<file path="src/rtl/instr_fetch_unit_if.sv">
// Bus between the fetch unit and its two neighbours.
// The memory side carries mem_addr, mem_data, mem_bus_req and fetch_en.
// The decode side carries the instr_* fields together with their
// valid/ready handshake.
//   master : the fetch unit, which drives the address and the instruction fields
//   slave  : memory and arbiter plus decode, which drive data, grant and ready
interface instr_fetch_unit_if #(
   parameter int ADDR_W = 8,
   parameter int DATA_W = 8
);
   logic [ADDR_W-1:0] mem_addr;
   logic [DATA_W-1:0] mem_data;
   logic              mem_bus_req;
   logic              fetch_en;
   logic              instr_valid;
   logic              instr_ready;
   logic [3:0]        instr_opcode;
   logic [1:0]        instr_src;
   logic [1:0]        instr_dst;
   logic [DATA_W-1:0] instr_imm;
   logic              instr_two_byte;
   logic [ADDR_W-1:0] instr_pc;

   modport master (
      output mem_addr, mem_bus_req, instr_valid, instr_opcode, instr_src,
             instr_dst, instr_imm, instr_two_byte, instr_pc,
      input  mem_data, fetch_en, instr_ready
   );

   modport slave (
      input  mem_addr, mem_bus_req, instr_valid, instr_opcode, instr_src,
             instr_dst, instr_imm, instr_two_byte, instr_pc,
      output mem_data, fetch_en, instr_ready
   );
endinterface

</file>
<file path="src/rtl/instr_fetch_unit.sv">
// Instruction fetch stage for the 256x8 program memory.
// It walks the PC through memory and assembles 1-byte or 2-byte instructions.
// Each instruction is held on a valid/ready handshake until decode accepts it.
// The stage also handles branch redirects and HALT.
//
// Ports:
//   clk          system clock; every state update happens on its rising edge
//   rst_n        asynchronous active-low reset
//   bus          instr_fetch_unit_if.master
//                  memory side: mem_addr, mem_data, mem_bus_req, fetch_en
//                  decode side: instr_* fields, instr_valid, instr_ready
//   redirect     branch taken; ignored once the unit has halted
//   redirect_pc  branch target
//   halted       a HALT instruction was accepted and fetching has stopped
//   illegal_op   present only when IFU_ILLEGAL_TRAP_EN is defined;
//                latches on a fetched opcode in the range 1001-1110
//
// Optional build macro: IFU_ILLEGAL_TRAP_EN
//   When defined, opcodes 1001-1110 raise illegal_op and trap like HALT.
//   When not defined, those opcodes are ordinary 1-byte instructions.
//
// state    | meaning
// ---------+-------------------------------------------------------
// S_FETCH1 | requesting the bus; capture the opcode byte at PC
// S_FETCH2 | requesting the bus; capture the operand byte at PC
// S_HOLD   | instruction presented, waiting for decode to accept it
// S_HALT   | HALT accepted; only reset leaves this state
module instr_fetch_unit #(
   parameter int                ADDR_W   = 8,
   parameter int                DATA_W   = 8,
   parameter logic [ADDR_W-1:0] RESET_PC = '0
) (
   input  logic               clk,
   input  logic               rst_n,
   instr_fetch_unit_if.master bus,
   input  logic               redirect,
   input  logic [ADDR_W-1:0]  redirect_pc,
`ifdef IFU_ILLEGAL_TRAP_EN
   output logic               illegal_op,
`endif
   output logic               halted
);

   typedef enum logic [1:0] {S_FETCH1, S_FETCH2, S_HOLD, S_HALT} state_t;

   localparam logic [ADDR_W-1:0] PC_ONE  = ADDR_W'(1);
   localparam logic [3:0]        OP_HALT = 4'hF;

   state_t            state;
   logic [ADDR_W-1:0] pc;
   logic [DATA_W-1:0] ir;
   logic [DATA_W-1:0] imm;
   logic              two_byte;
   logic [ADDR_W-1:0] ipc;
   logic              valid;
   logic              halted_q;
   logic              halt_op;

   function automatic logic is_two_byte(input logic [3:0] op);
      return op inside {4'h5, 4'h6, 4'h7, 4'h8};
   endfunction

`ifdef IFU_ILLEGAL_TRAP_EN
   logic illegal_q;

   function automatic logic is_illegal(input logic [3:0] op);
      return op inside {[4'h9:4'hE]};
   endfunction
`endif

   // Decides whether accepting the held instruction parks the unit in S_HALT.
   always_comb begin
      halt_op = (ir[7:4] == OP_HALT);
`ifdef IFU_ILLEGAL_TRAP_EN
      halt_op = halt_op | is_illegal(ir[7:4]);
`endif
   end

   always_ff @(posedge clk or negedge rst_n) begin
      if (!rst_n) begin
         state    <= S_FETCH1;
         pc       <= RESET_PC;
         ir       <= '0;
         imm      <= '0;
         two_byte <= 1'b0;
         ipc      <= '0;
         valid    <= 1'b0;
         halted_q <= 1'b0;
`ifdef IFU_ILLEGAL_TRAP_EN
         illegal_q <= 1'b0;
`endif
      end else if (state != S_HALT && redirect) begin
         // A redirect beats everything else. It drops any half-built
         // instruction. If the same edge accepts an instruction, that
         // instruction still counts as consumed, even when it is HALT.
         pc    <= redirect_pc;
         valid <= 1'b0;
         state <= S_FETCH1;
      end else begin
         case (state)
            S_FETCH1: begin
               if (bus.fetch_en) begin
                  ir  <= bus.mem_data;
                  ipc <= pc;
                  pc  <= pc + PC_ONE;
                  if (is_two_byte(bus.mem_data[7:4])) begin
                     state <= S_FETCH2;
                  end else begin
                     imm      <= '0;
                     two_byte <= 1'b0;
                     valid    <= 1'b1;
                     state    <= S_HOLD;
                  end
`ifdef IFU_ILLEGAL_TRAP_EN
                  if (is_illegal(bus.mem_data[7:4])) illegal_q <= 1'b1;
`endif
               end
            end
            S_FETCH2: begin
               if (bus.fetch_en) begin
                  imm      <= bus.mem_data;
                  two_byte <= 1'b1;
                  pc       <= pc + PC_ONE;
                  valid    <= 1'b1;
                  state    <= S_HOLD;
               end
            end
            S_HOLD: begin
               if (bus.instr_ready) begin
                  valid <= 1'b0;
                  if (halt_op) begin
                     halted_q <= 1'b1;
                     state    <= S_HALT;
                  end else begin
                     state <= S_FETCH1;
                  end
               end
            end
            S_HALT: ;
            default: state <= S_FETCH1;
         endcase
      end
   end

   assign bus.mem_addr       = pc;
   assign bus.mem_bus_req    = (state == S_FETCH1) || (state == S_FETCH2);
   assign bus.instr_valid    = valid;
   assign bus.instr_opcode   = ir[7:4];
   assign bus.instr_src      = ir[3:2];
   assign bus.instr_dst      = ir[1:0];
   assign bus.instr_imm      = imm;
   assign bus.instr_two_byte = two_byte;
   assign bus.instr_pc       = ipc;
   assign halted             = halted_q;
`ifdef IFU_ILLEGAL_TRAP_EN
   assign illegal_op         = illegal_q;
`endif

endmodule

</file>
<file path="src/flat_wrapper.sv">
// flat-port wrapper written by rule: the top's interface ports become plain ports
module instr_fetch_unit_flat 
#(
   parameter int                ADDR_W   = 8,
   parameter int                DATA_W   = 8,
   parameter logic [ADDR_W-1:0] RESET_PC = '0
)
  (clk, rst_n, redirect, redirect_pc, halted, bus_mem_addr, bus_mem_bus_req, bus_instr_valid, bus_instr_opcode, bus_instr_src, bus_instr_dst, bus_instr_imm, bus_instr_two_byte, bus_instr_pc, bus_mem_data, bus_fetch_en, bus_instr_ready);
  instr_fetch_unit_if #(.ADDR_W(ADDR_W), .DATA_W(DATA_W)) bus_i ();
  input  logic clk;
  input  logic rst_n;
  input  logic redirect;
  input  logic [ADDR_W-1:0] redirect_pc;
  output logic halted;
  output wire logic [$bits(bus_i.mem_addr)-1:0] bus_mem_addr;
  output wire logic [$bits(bus_i.mem_bus_req)-1:0] bus_mem_bus_req;
  output wire logic [$bits(bus_i.instr_valid)-1:0] bus_instr_valid;
  output wire logic [$bits(bus_i.instr_opcode)-1:0] bus_instr_opcode;
  output wire logic [$bits(bus_i.instr_src)-1:0] bus_instr_src;
  output wire logic [$bits(bus_i.instr_dst)-1:0] bus_instr_dst;
  output wire logic [$bits(bus_i.instr_imm)-1:0] bus_instr_imm;
  output wire logic [$bits(bus_i.instr_two_byte)-1:0] bus_instr_two_byte;
  output wire logic [$bits(bus_i.instr_pc)-1:0] bus_instr_pc;
  input wire logic [$bits(bus_i.mem_data)-1:0] bus_mem_data;
  input wire logic [$bits(bus_i.fetch_en)-1:0] bus_fetch_en;
  input wire logic [$bits(bus_i.instr_ready)-1:0] bus_instr_ready;
  assign bus_mem_addr = bus_i.mem_addr;
  assign bus_mem_bus_req = bus_i.mem_bus_req;
  assign bus_instr_valid = bus_i.instr_valid;
  assign bus_instr_opcode = bus_i.instr_opcode;
  assign bus_instr_src = bus_i.instr_src;
  assign bus_instr_dst = bus_i.instr_dst;
  assign bus_instr_imm = bus_i.instr_imm;
  assign bus_instr_two_byte = bus_i.instr_two_byte;
  assign bus_instr_pc = bus_i.instr_pc;
  assign bus_i.mem_data = bus_mem_data;
  assign bus_i.fetch_en = bus_fetch_en;
  assign bus_i.instr_ready = bus_instr_ready;
  instr_fetch_unit #(.ADDR_W(ADDR_W), .DATA_W(DATA_W), .RESET_PC(RESET_PC)) u_core (.clk(clk), .rst_n(rst_n), .bus(bus_i), .redirect(redirect), .redirect_pc(redirect_pc), .halted(halted));
endmodule
</file>
<file path="config.mk">
export PLATFORM = ihp-sg13g2
export DESIGN_NAME = instr_fetch_unit_flat
export DESIGN_NICKNAME = d
export VERILOG_FILES = /design/src/rtl/instr_fetch_unit_if.sv /design/src/rtl/instr_fetch_unit.sv /design/src/flat_wrapper.sv
export SDC_FILE = /design/constraint.sdc
export NUM_CORES = 1
export LEC_CHECK = 0
export BUFFER_PORTS_ARGS = -buffer_cell sg13g2_buf_2
export CAP_MARGIN = 20
export CELL_PAD_IN_SITES_DETAIL_PLACEMENT = 1
export CELL_PAD_IN_SITES_GLOBAL_PLACEMENT = 2
export CORE_AREA = 30 30 125 128
export CTS_CLUSTER_DIAMETER = 50
export DETAILED_ROUTE_END_ITERATION = 6
export DIE_AREA = 0 0 155 158
export PLACE_DENSITY = 0.93
export SYNTH_ARGS = -nofsm -noshare
export SYNTH_HDL_FRONTEND = slang
export SYNTH_SLANG_ARGS = --single-unit
export TNS_END_PERCENT = 30
</file>
<file path="constraint.sdc">
create_clock -name clk -period 2.65 [get_ports clk]
set_input_delay 0.53 -clock clk [delete_from_list [all_inputs] [get_ports clk]]
set_output_delay 0.53 -clock clk [all_outputs]
set_load 0.02 [all_outputs]
</file>
Word-level counts from Yosys, hierarchy flattened --
Index checks and enable logic that the tools add are counted. Widths: inputs -> output; s select.
Storage, ports and cells: logic and storage cells 63, output and inout port bits 36, register bits 37, input port bits 21
Cells by class: equal/unequal tests 15, reduce and logical (&&, ||, !) cells 15, add/sub/neg operators 1, muxes and demuxes 23, bitwise gates (word level) 1
Operators with widths (number):
- $mux 8 | 6
- $pmux 8 s2 | 1
- $eq 4x3->1 const B | 3
- $mux 2 | 6
- $ne 3x2->1 const B | 4
- $reduce_and 5->1 | 2
- $add 8x1->8 const B | 1
- $eq 4x4->1 const B | 2
- $ne 2x2->1 const B | 4
- $reduce_and 4->1 | 2
- $reduce_bool 4->1 | 2
- $mux 1 | 7
- $pmux 2 s3 | 1
- $reduce_bool 2->1 | 3
- $pmux 1 s3 | 1
- $reduce_and 3->1 | 1
- $eq 2x1->1 const B | 1
- $eq 2x2->1 const B | 1
- $logic_not 2->1 | 1
- $pmux 1 s2 | 1
- $reduce_and 2->1 | 1
- $reduce_or 2->1 | 1
- $logic_and 1x1->1 | 1
- $logic_or 1x1->1 | 1
- $not 1->1 | 1

Depth between registers and ports, before layout --
Gate-level depths: netlist of the first run.
depth after elaboration 6, gate-level depth with buffers 6, depth with buffers taken out 4

Worst setup path before layout of the first run --
OpenSTA, ideal clock, no wires.
path type in2reg, start point input port bus_mem_data[5], end point register u_core.state[1], path buffers 1, required time 2.524 ns, arrival 1.065 ns, path slack 1.460 ns, library setup time 0.126 ns, stages on the path 5, path through nor2_1 > mux2_1 > a21oi_1 > buf_2 > nand3b_1
On the way: longest elaborated chain between the ends 6, elaborated cells on any way between the ends 9, classes of those cells eq/ne (4); mux (4); reduce/logical (1)
RTL lines:
- start, declared | line flat_wrapper.sv:24 | input wire logic [$bits(bus_i.mem_data)-1:0] bus_mem_data;
- $eq 4x3->1 / $eq 4x4->1 (equally long branches) | line instr_fetch_unit.sv:60 | return op inside {4'h5, 4'h6, 4'h7, 4'h8};
- $reduce_bool 4->1 (*) | line instr_fetch_unit.sv:60
- $mux 2 (*) | line instr_fetch_unit.sv:106 | if (is_two_byte(bus.mem_data[7:4])) begin
- $mux 2 (*) | line instr_fetch_unit.sv:102 | if (bus.fetch_en) begin
- $pmux 2 s3 (*) | line instr_fetch_unit.sv:100 | case (state)
- $mux 2 (*) | line instr_fetch_unit.sv:92 | end else if (state != S_HALT && redirect) begin
- end signal, assigned | line instr_fetch_unit.sv:98 | state <= S_FETCH1;
- end signal, assigned | line instr_fetch_unit.sv:107 | state <= S_FETCH2;
- end signal, assigned | line instr_fetch_unit.sv:112 | state <= S_HOLD;
- end, declared | line instr_fetch_unit.sv:49 | state_t state;
Every way passes the cells marked *; elsewhere a longest branch is shown, timed or not. The select of a mux whose other input is x is not followed. A chain may end at the register's enable or synchronous reset.

Worst setup path in the final report of the first run --
start point input port redirect, end point register u_core.ipc[1] (netlist: u_core.bus.instr_pc[1])
On the way: longest elaborated chain between the ends 3
RTL lines:
- start, declared | line flat_wrapper.sv:12 | input logic redirect;
- $logic_and 1x1->1 | line instr_fetch_unit.sv:92
- $not 1->1 (no line)
- $reduce_and 3->1 (no line)
- end signal, assigned | line instr_fetch_unit.sv:104 | ipc <= pc;
- end, declared | line instr_fetch_unit.sv:54 | logic [ADDR_W-1:0] ipc;
Every way passes these cells.

==> summary.md, run 1 <==
| Metric | Value |
|---|---|
| Hold_sp | u_core.halted$_DFFE_PN0P_ |
| Global route total overflow | 0 |
| PnR worst setup slack | 1220 ps |
| Min-delay worst type | flop to flop |
| Hold depth | 1 |
| All-layer global routing usage | 0.0437 |
| Switching power | 0.374 mW |
| H-tree depth | 3 |
| Iteration-0 DRC count of the detailed router | 72 |
| Setup Viol. Count Final | 0 |
| Worst R2R Path Depth | 6 |
| Tapcell Cnt | 0 |
| Share of layout cells above drive strength 1 | 0.271 |
| Area post-placement | 3660 sq um |
| Synth Flop Type | dfrbpq_1 |
| Synth Area per Inst | 18.0 sq um |
| Synth top cells by count | 37 x dfrbpq_1, 27 x o21ai_1, 20 x inv_1 |
| Yosys reg bits | 37 |
| Placed Instances | 235 |
| Reg-to-reg critical path startpoint | u_core.state[1]$_DFFE_PN0P_ |
| CP Launch Type | primary input |
| Later-pin clock latency in the skew report | 220 ps |
| DRT Pass-1 Iters | 4 |
| Vias in the first global route | 1,550 |
| Final period utilization | 0.538 |
| Via-to-Cell Ratio | 5.63 |
| Sw Share | 0.242 |
| Clk pwr share | 0.165 |
| Outcome | finished, final reports clean |
| Leak | 316 nW |
| R2R setup slack | 1340 ps |
| Post-synth top area cell | dfrbpq_1 |
| Fmax | 702 MHz |
| Resized Gates After CTS | 0 |
| Layout Skew | 6.48 ps |
| Initial Utilization | 0.355 |
| Setup CP Type | primary input to flop |
| Mapped Cells | 176 |
| CTS sink count | 37 |
| Final Cell Area | 3810 sq um |
| Critical path fanouts, max | 8 |
| Post-synthesis cell type count | 26 |
| Hold_buf cts | 0 |
| Register share of total power | 0.627 |
| Diodes inserted | 0 |
| Post-DP HPWL | 6250 um |
| Area growth syn-to-layout | 20.1% |
| Crit end category | flop |
| Die Width | 155 um |
| Logic pwr share | 0.208 |
| Mapped Area | 3170 sq um |
| Max-cap viol count | 0 |
| Sum of negative setup slack | 0 ps |
| Crit path launch | redirect |
| First-pass GRT wire length | 11,300 um |
| Core Area | 8940 sq um |
| Syn_nets | 197 |
| DR vias | 1,391 |
| CTS clk-pin slew, worst paths | 40 ps |
| Minimum clock period | 1430 ps |
| Setup bufs post-CTS | 0 |
| Initial antenna violation count | 0 |
| CTS Root Cell | buf_4 |
| Most frequent cell after synthesis | dfrbpq_1 |
| DRC Markers | 0 |
| Max transition margin | 0.869 |
| TritonCTS Buffers | 9 |
| Crit path required time | 2750 ps |
| Non-Filler Instances | 247 |
| Yosys warning total | 1 |
| WL/cell | 31.0 um |
| Die height | 158 um |
| Reg2reg end | u_core.bus.instr_pc[1]$_DFFE_PN0P_ |
| Number of fillers in the final layout | 635 |
| CTS Buffer Depth | 2 |
| Final ANT Viol Nets | 0 |
| Int Pwr | 1.17 mW |
| Largest net degree at the start of global routing | 9 |
| Slew Viols, Final | 0 |
| CTS tree | built |
| Worst EP arrival | 1530 ps |
| Power density over the cells | 406 nW/um^2 |
| Final #Nets | 267 |
| RSZ-0062 raised after global routing | no |
| Gp weighted congestion | 0.521 |
| Hold Path Sink | u_core.halted$_DFFE_PN0P_ |
| Die area | 24,500 sq um |
| Std cell rows | 25 |
| Port bufs | 56 |
| Dpl ws | 981 ps |
| Slew @ Worst Pin | 330 ps |
| Peak VDD IR | 4460 uV |
| Pins over their fanout limit | 0 |
| Seq/Total Area, Yosys | 0.572 |
| I/O pin total | 57 |
| Drt total wl | 7650 um |
| Hold Violations, Final | 0 |
| Area contributors post-synth | dfrbpq_1 57%, o21ai_1 7.7%, mux2_1 6.3%, nand2_1 4.3%, inv_1 3.4% |
| Area share of the largest cell type after synthesis | 0.572 |
| Fin util | 0.426 |
metrics by stage:
step | hold slack [ps] | power [mW]
floorplan | 322 | 1.15
global placement | 273 | 1.30
detailed placement | 278 | 1.31
CTS | 287 | 1.57
global route | 304 | 1.62
finish | 283 | 1.55
flip-flops by register name, summed over array words and instances, names as in the netlist:
| name | cells |
|---|---|
| u_core.bus.instr_imm | 8 |
| u_core.ir | 8 |
| u_core.bus.instr_pc | 8 |
| u_core.bus.mem_addr | 8 |
| u_core.state | 2 |
| u_core.bus.instr_two_byte | 1 |
| u_core.bus.instr_valid | 1 |
| u_core.halted | 1 |
area by class of cell:
cell class,instances,area [sq um],share of cell area
Sequential cell,37,1810,0.476
Clock inverter,3,16.3,0.00429
Timing Repair Buffer,68,595,0.156
Clock buffer,9,131,0.0343
Multi-Input combinational cell,110,1140,0.301
Inverter,20,109,0.0286
kinds of logic after synthesis:
| kind of cell | Yosys count | share of synthesized area |
|---|---|---|
| and+or+nand+nor | 52 | 0.150 |
| AOI/OAI and AO/OA | 46 | 0.141 |
| DFF | 37 | 0.572 |
| buffers and inverters | 29 | 0.0675 |
| muxes | 12 | 0.0692 |
cell usage in the layout, fill, tap and decap left out, types with 2 or more instances in the layout:
cell	instances
and3_1	2
mux2_1	11
nand2b_1	2
and2_1	2
nor2b_1	4
nand3b_1	5
nand3_1	3
buf_1	12
buf_2	56
o21ai_1	27
a21oi_1	9
and4_1	2
nor2_1	5
nand4_1	4
nand2_1	19
inv_1	23
a221oi_1	2
buf_4	9
a21o_1	3
a22oi_1	5
dfrbpq_1	37
or2_1	2
metal layers:
layer,share of wire,vias to the layer above,global-route usage,wire [um]
Metal5,0,-,0,0
Metal4,0.0044,0,0,34
Metal2,0.59,609,0.118,4510
Metal3,0.41,10,0.0636,3100
Metal1,-,772,-,-
how the worst max path moves through the flow:
stage                                                     to
after global routing      u_core.bus.instr_pc[1]$_DFFE_PN0P_
after floorplan                  u_core.state[1]$_DFFE_PN0P_
after detailed placement  u_core.bus.instr_pc[1]$_DFFE_PN0P_
final                     u_core.bus.instr_pc[1]$_DFFE_PN0P_
after global placement    u_core.bus.instr_pc[3]$_DFFE_PN0P_
after CTS                 u_core.bus.instr_pc[1]$_DFFE_PN0P_
worst max-delay path, stage by stage:
cell and delay, ps:
buf_2 90, nor2_2 120, nand3_1 300, buf_1 200, buf_1 160, nand2_1 70, o21ai_1 50
power groups by stage:
stage	Clock, mW	Combinational [mW]	Sequential, mW
global route	0.288	0.354	0.982
floorplan	0	0.120	1.03
global placement	0	0.326	0.978
finish	0.256	0.321	0.970
CTS	0.262	0.332	0.973
detailed placement	0	0.331	0.980
(Power assumes the default switching activity.)
==> run 2, diff against run 1 <==
--- a/config.mk
+++ b/config.mk
@@ -9,11 +9,11 @@
 export CAP_MARGIN = 20
 export CELL_PAD_IN_SITES_DETAIL_PLACEMENT = 1
 export CELL_PAD_IN_SITES_GLOBAL_PLACEMENT = 2
-export CORE_AREA = 30 30 125 128
+export CORE_AREA = 30 30 134 137
 export CTS_CLUSTER_DIAMETER = 50
 export DETAILED_ROUTE_END_ITERATION = 6
-export DIE_AREA = 0 0 155 158
-export PLACE_DENSITY = 0.93
+export DIE_AREA = 0 0 164 167
+export PLACE_DENSITY = 0.83
 export SYNTH_ARGS = -nofsm -noshare
 export SYNTH_HDL_FRONTEND = slang
 export SYNTH_SLANG_ARGS = --single-unit
==> constraint.sdc (replaced) <==
create_clock -name clk -period 1.2 [get_ports clk]
set_input_delay 0.24 -clock clk [delete_from_list [all_inputs] [get_ports clk]]
set_output_delay 0.24 -clock clk [all_outputs]
set_load 0.02 [all_outputs]
==> run 2 against run 1 <==
First-iteration DRC count is 24% lower; clock skew is 3.6 ps lower; core utilization is 7.0 points lower; final cell count is 2.4% higher; power is 120% higher; die area is 12% higher; routed wire length is 2.9% higher; combinational power is 130% higher; clock power is 120% higher; critical path depth is 3 lower; worst setup slack worse by 1100 ps; critical endpoint is now u_core.bus.mem_addr[3]$_DFFE_PN0P_; highest routed layer unchanged.
==> summary.md, run 2 (synthesis results as in run 1) <==
| Metric | Value |
|---|---|
| Outcome | finished, final reports clean |
| Most frequent cells in the layout | 59 x buf_2, 37 x dfrbpq_1, 27 x o21ai_1 |
| Max transition margin | 0.901 |
| Worst EP arrival | 1180 ps |
| Slew @ Worst Pin | 249 ps |
| Final period utilization | 0.896 |
| Layout Skew | 2.86 ps |
| Vias in the first global route | 1,625 |
| H-tree depth | 3 |
| PnR worst setup slack | 125 ps |
| Hold_sp | bus_mem_data[1] |
| Hold_buf cts | 0 |
| CTS Buffer Depth | 2 |
| Reg-to-reg critical path startpoint | u_core.state[1]$_DFFE_PN0P_ |
| Core Area | 11,000 sq um |
| CP most frequent cell | nand2_1 |
| CTS clk-pin slew, worst paths | 40 ps |
| Die height | 167 um |
| Critical path fanouts, max | 8 |
| Port bufs | 56 |
| Reg2reg end | u_core.bus.mem_addr[3]$_DFFE_PN0P_ |
| DR vias | 1,427 |
| Critical-path cell list | nand2_1 > nand2_1 > mux2_2 > a22oi_1 |
| Std cell rows | 28 |
| WP buf/inv | 0 |
| Die Width | 164 um |
| Leak | 439 nW |
| Global route total overflow | 0 |
| Resized Gates After CTS | 0 |
| Share of layout cells above drive strength 1 | 0.292 |
| Final #Nets | 273 |
| All-layer global routing usage | 0.0403 |
| Sum of negative setup slack | 0 ps |
| Peak VDD IR | 5450 uV |
| Dpl ws | 72.4 ps |
| Area growth syn-to-layout | 23.1% |
| DRC Markers | 0 |
| TritonCTS Buffers | 9 |
| Diodes inserted | 0 |
| Initial Utilization | 0.289 |
| Commonest non-fill, non-tap cell in the layout | buf_2 |
| CTS tree | built |
| R2R setup slack | 120 ps |
| CP Launch Type | flop |
| Die area | 27,400 sq um |
| Max-cap viol count | 0 |
| Metal2 Resource Use GR | 0.103 |
| Min-delay worst type | primary input to flop |
| I/O pin total | 57 |
| Tapcell Cnt | 0 |
| Gp weighted congestion | 0.493 |
| Metal4 usage | 0 |
| Drt total wl | 7870 um |
| Crit path required time | 1300 ps |
| Hold Path Sink | u_core.bus.instr_imm[1]$_DFFE_PN0P_ |
| Largest net degree at the start of global routing | 9 |
| Crit end category | flop |
| Final ANT Viol Nets | 0 |
| Slowest stage delay, CP | 280 ps |
| Hold Violations, Final | 0 |
| Slowest stage cell, crit path | dfrbpq_1 |
| CTS sink count | 37 |
| Number of fillers in the final layout | 790 |
| Via-to-Cell Ratio | 5.64 |
| Fmax | 930 MHz |
| Busiest layer in global routing | Metal2 |
| Worst R2R Path Depth | 4 |
| Metal3 usage | 0.0624 |
| Post-DP HPWL | 6470 um |
| RSZ-0062 raised after global routing | no |
| Initial antenna violation count | 0 |
| Setup Viol. Count Final | 0 |
| Pins over their fanout limit | 0 |
| Setup CP Type | flop to flop |
| DRT Pass-1 Iters | 4 |
| Iteration-0 DRC count of the detailed router | 55 |
| Slew Viols, Final | 0 |
| Hold depth | 3 |
| WL/cell | 31.1 um |
| First-pass GRT wire length | 11,700 um |
| Setup bufs post-CTS | 0 |
| Minimum clock period | 1080 ps |
| CTS Root Cell | buf_4 |
| Later-pin clock latency in the skew report | 230 ps |
| Power density over the cells | 880 nW/um^2 |
| CP top delay family | simple AND/OR/NAND/NOR gates |
-- run 2: worst max-delay path by stage --
stage	startpoint	to	slack, ps	cells after the start
after floorplan	u_core.bus.mem_addr[0]$_DFFE_PN0P_	u_core.bus.mem_addr[7]$_DFFE_PN0P_	190	5
after global placement	redirect	u_core.bus.mem_addr[7]$_DFFE_PN0P_	120	5
after CTS	u_core.state[1]$_DFFE_PN0P_	u_core.bus.mem_addr[3]$_DFFE_PN0P_	120	4
final	u_core.state[1]$_DFFE_PN0P_	u_core.bus.mem_addr[3]$_DFFE_PN0P_	120	4
after detailed placement	redirect	u_core.bus.mem_addr[4]$_DFFE_PN0P_	70	6
after global routing	u_core.state[1]$_DFFE_PN0P_	u_core.bus.mem_addr[4]$_DFFE_PN0P_	30	5
-- run 2: metrics by stage --
step / utilization / instances / hold slack, ps / instance area (sq um) / total power [mW]
detailed placement: 0.342 / 241 / 277 / 3760 / 2.92
CTS: 0.356 / 253 / 172 / 3900 / 3.49
floorplan: - / 176 / 322 / 3170 / 2.54
global placement: 0.342 / 241 / 271 / 3760 / 2.90
global route: 0.356 / 253 / 159 / 3900 / 3.62
finish: 0.356 / 253 / 185 / 3900 / 3.44
-- run 2: layout make-up --
class                   count  area, sq um  share of cell area
inverters                  20          109              0.0279
flip-flops and latches     37         1810               0.464
clock buffers               9          131              0.0335
multi-input cells         110         1140               0.293
repair buffers             74          691               0.177
clock inverters             3         16.3             0.00418
-- run 2: worst register-to-register path: stages (launching register included) --
cell and delay, ps:
dfrbpq_1 280, nand2_1 200, nand2_1 180, mux2_2 210, a22oi_1 80
-- run 2: where the power goes --
group	switching [mW]	total, mW	internal (mW)
Clock	0.283	0.565	0.282
Combinational	0.431	0.744	0.314
Sequential	0.117	2.13	2.01
-- run 2: layer usage --
metal | routed length (um) | vias to the layer above
Metal4 | 7 | 0
Metal1 | - | 784
Metal3 | 3320 | 6
Metal2 | 4550 | 637
Metal5 | 0 | -
==> run 3, diff against run 2 <==
--- a/config.mk
+++ b/config.mk
@@ -5,15 +5,15 @@
 export SDC_FILE = /design/constraint.sdc
 export NUM_CORES = 1
 export LEC_CHECK = 0
-export BUFFER_PORTS_ARGS = -buffer_cell sg13g2_buf_2
 export CAP_MARGIN = 20
 export CELL_PAD_IN_SITES_DETAIL_PLACEMENT = 1
 export CELL_PAD_IN_SITES_GLOBAL_PLACEMENT = 2
-export CORE_AREA = 30 30 134 137
+export CORE_AREA = 30 30 125 128
 export CTS_CLUSTER_DIAMETER = 50
 export DETAILED_ROUTE_END_ITERATION = 6
-export DIE_AREA = 0 0 164 167
-export PLACE_DENSITY = 0.83
+export DIE_AREA = 0 0 155 158
+export DONT_BUFFER_PORTS = 1
+export PLACE_DENSITY = 0.84
 export SYNTH_ARGS = -nofsm -noshare
 export SYNTH_HDL_FRONTEND = slang
 export SYNTH_SLANG_ARGS = --single-unit
==> run 3 against run 2 <==
Core utilization grew 1.7 points; highest routed layer unchanged; via count shrank 9.7%; clock skew grew 2.0 ps.
==> summary.md, run 3 (synthesis results as in run 1) <==
| Metric | Value |
|---|---|
| Slowest stage delay, CP | 250 ps |
| DRT Pass-1 Iters | 3 |
| Later-pin clock latency in the skew report | 230 ps |
| Global route total overflow | 0 |
| Outcome | finished, final reports clean |
| Critical-path cell list | nor2_2 > nand3_1 > buf_4 > buf_1 > o21ai_1 |
| Final ANT Viol Nets | 0 |
| Crit path required time | 1300 ps |
| Share of layout cells above drive strength 1 | 0.0670 |
| PnR worst setup slack | 132 ps |
| Diodes inserted | 0 |
| CP top delay family | simple AND/OR/NAND/NOR gates |
| Die area | 24,500 sq um |
| Hold Violations, Final | 0 |
| Most frequent cells in the layout | 37 x dfrbpq_1, 27 x o21ai_1, 23 x inv_1 |
| Commonest non-fill, non-tap cell in the layout | dfrbpq_1 |
| Hold_buf cts | 0 |
| Max transition margin | 0.917 |
| Max-cap viol count | 0 |
| R2R setup slack | 130 ps |
| Worst EP arrival | 1170 ps |
| Placed Instances | 182 |
| CTS sink count | 37 |
| Hold_sp | bus_mem_data[1] |
| Reg-to-reg critical path startpoint | u_core.state[1]$_DFFE_PN0P_ |
| Core Area | 8940 sq um |
| Largest net degree at the start of global routing | 38 |
| Peak VDD IR | 3410 uV |
| RSZ-0062 raised after global routing | no |
| Power density over the cells | 972 nW/um^2 |
| H-tree depth | 3 |
| Port bufs | 0 |
| Fin util | 0.373 |
| WP buf/inv | 2 |
| Pins over their fanout limit | 0 |
| Resized Gates After CTS | 0 |
| Crit end category | flop |
| Sum of negative setup slack | 0 ps |
| Vias in the first global route | 1,423 |
| All-layer global routing usage | 0.0427 |
| Tapcell Cnt | 0 |
| Die Width | 155 um |
| Die height | 158 um |
| DRC Markers | 0 |
| Final period utilization | 0.890 |
| Slowest stage cell, crit path | dfrbpq_1 |
| Gp weighted congestion | 0.520 |
| Setup bufs post-CTS | 0 |
| Final #Nets | 214 |
| Critical path fanouts, max | 8 |
| WL/cell | 37.5 um |
| TritonCTS Buffers | 9 |
| CTS clk-pin slew, worst paths | 40 ps |
| Min-delay worst type | primary input to flop |
| Area growth syn-to-layout | 5.03% |
| First-pass GRT wire length | 10,700 um |
| DR vias | 1,289 |
| Post-DP HPWL | 5780 um |
| Initial Utilization | 0.355 |
| Layout Skew | 4.87 ps |
| Leak | 350 nW |
| Std cell rows | 25 |
| Initial antenna violation count | 0 |
| Dpl ws | 103 ps |
| Setup CP Type | flop to flop |
| Slew Viols, Final | 0 |
| Non-Filler Instances | 194 |
| Drt total wl | 7280 um |
| Minimum clock period | 1070 ps |
| I/O pin total | 57 |
| CP Launch Type | flop |
| Fmax | 936 MHz |
| CTS tree | built |
| Slew @ Worst Pin | 208 ps |
| Area post-placement | 3180 sq um |
| Iteration-0 DRC count of the detailed router | 64 |
| Final Cell Area | 3330 sq um |
| Via-to-Cell Ratio | 6.64 |
| Crit path launch | u_core.state[1]$_DFFE_PN0P_ |
| CTS Root Cell | buf_4 |
| Setup Viol. Count Final | 0 |
| CTS Buffer Depth | 2 |
## run 3: cell types whose count changed in the layout (fill, tap and decap cells not counted), sizes merged
cell	previous run	this run
buf	83	24
## run 3: routing by layer
metal	wire length, um	track usage	vias to the layer above	part of all wire
Metal2	3970	0.107	621	0.55
Metal4	2	0	0	0.00027
Metal1	-	-	666	-
Metal5	0	0	-	0
Metal3	3300	0.0682	2	0.45
## run 3: worst paths after layout
kind	end	depth (start not counted)
worst min register to register	u_core.halted$_DFFE_PN0P_	1
worst max register to register	u_core.bus.instr_pc[1]$_DFFE_PN0P_	5
worst max-delay path	u_core.bus.instr_pc[1]$_DFFE_PN0P_	5
max in group asynchronous	u_core.bus.instr_pc[3]$_DFFE_PN0P_	0
min in group asynchronous	u_core.halted$_DFFE_PN0P_	0
worst min-delay path	u_core.bus.instr_imm[1]$_DFFE_PN0P_	2
## run 3: power breakdown
| part | switching [mW] | total (mW) | internal, mW |
|---|---|---|---|
| registers | 0.276 | 2.29 | 2.01 |
| clock network | 0.294 | 0.576 | 0.282 |
| logic | 0.208 | 0.375 | 0.167 |
| total | 0.778 | 3.24 | 2.46 |
## run 3: per-stage QoR
| stage | power (mW) | hold slack [ps] |
|---|---|---|
| after floorplan | 2.54 | 322 |
| after global placement | 2.69 | 338 |
| after detailed placement | 2.70 | 338 |
| after CTS | 3.27 | 98.6 |
| after global routing | 3.39 | 93.5 |
| final | 3.24 | 104 |
## run 3: area by class of cell
class | instances | area, sq um
clock inverters | 3 | 16.3
fillers | 620 | 5600
inverters | 20 | 109
flip-flops and latches | 37 | 1810
multi-input cells | 110 | 1140
clock buffers | 9 | 131
repair buffers | 15 | 118
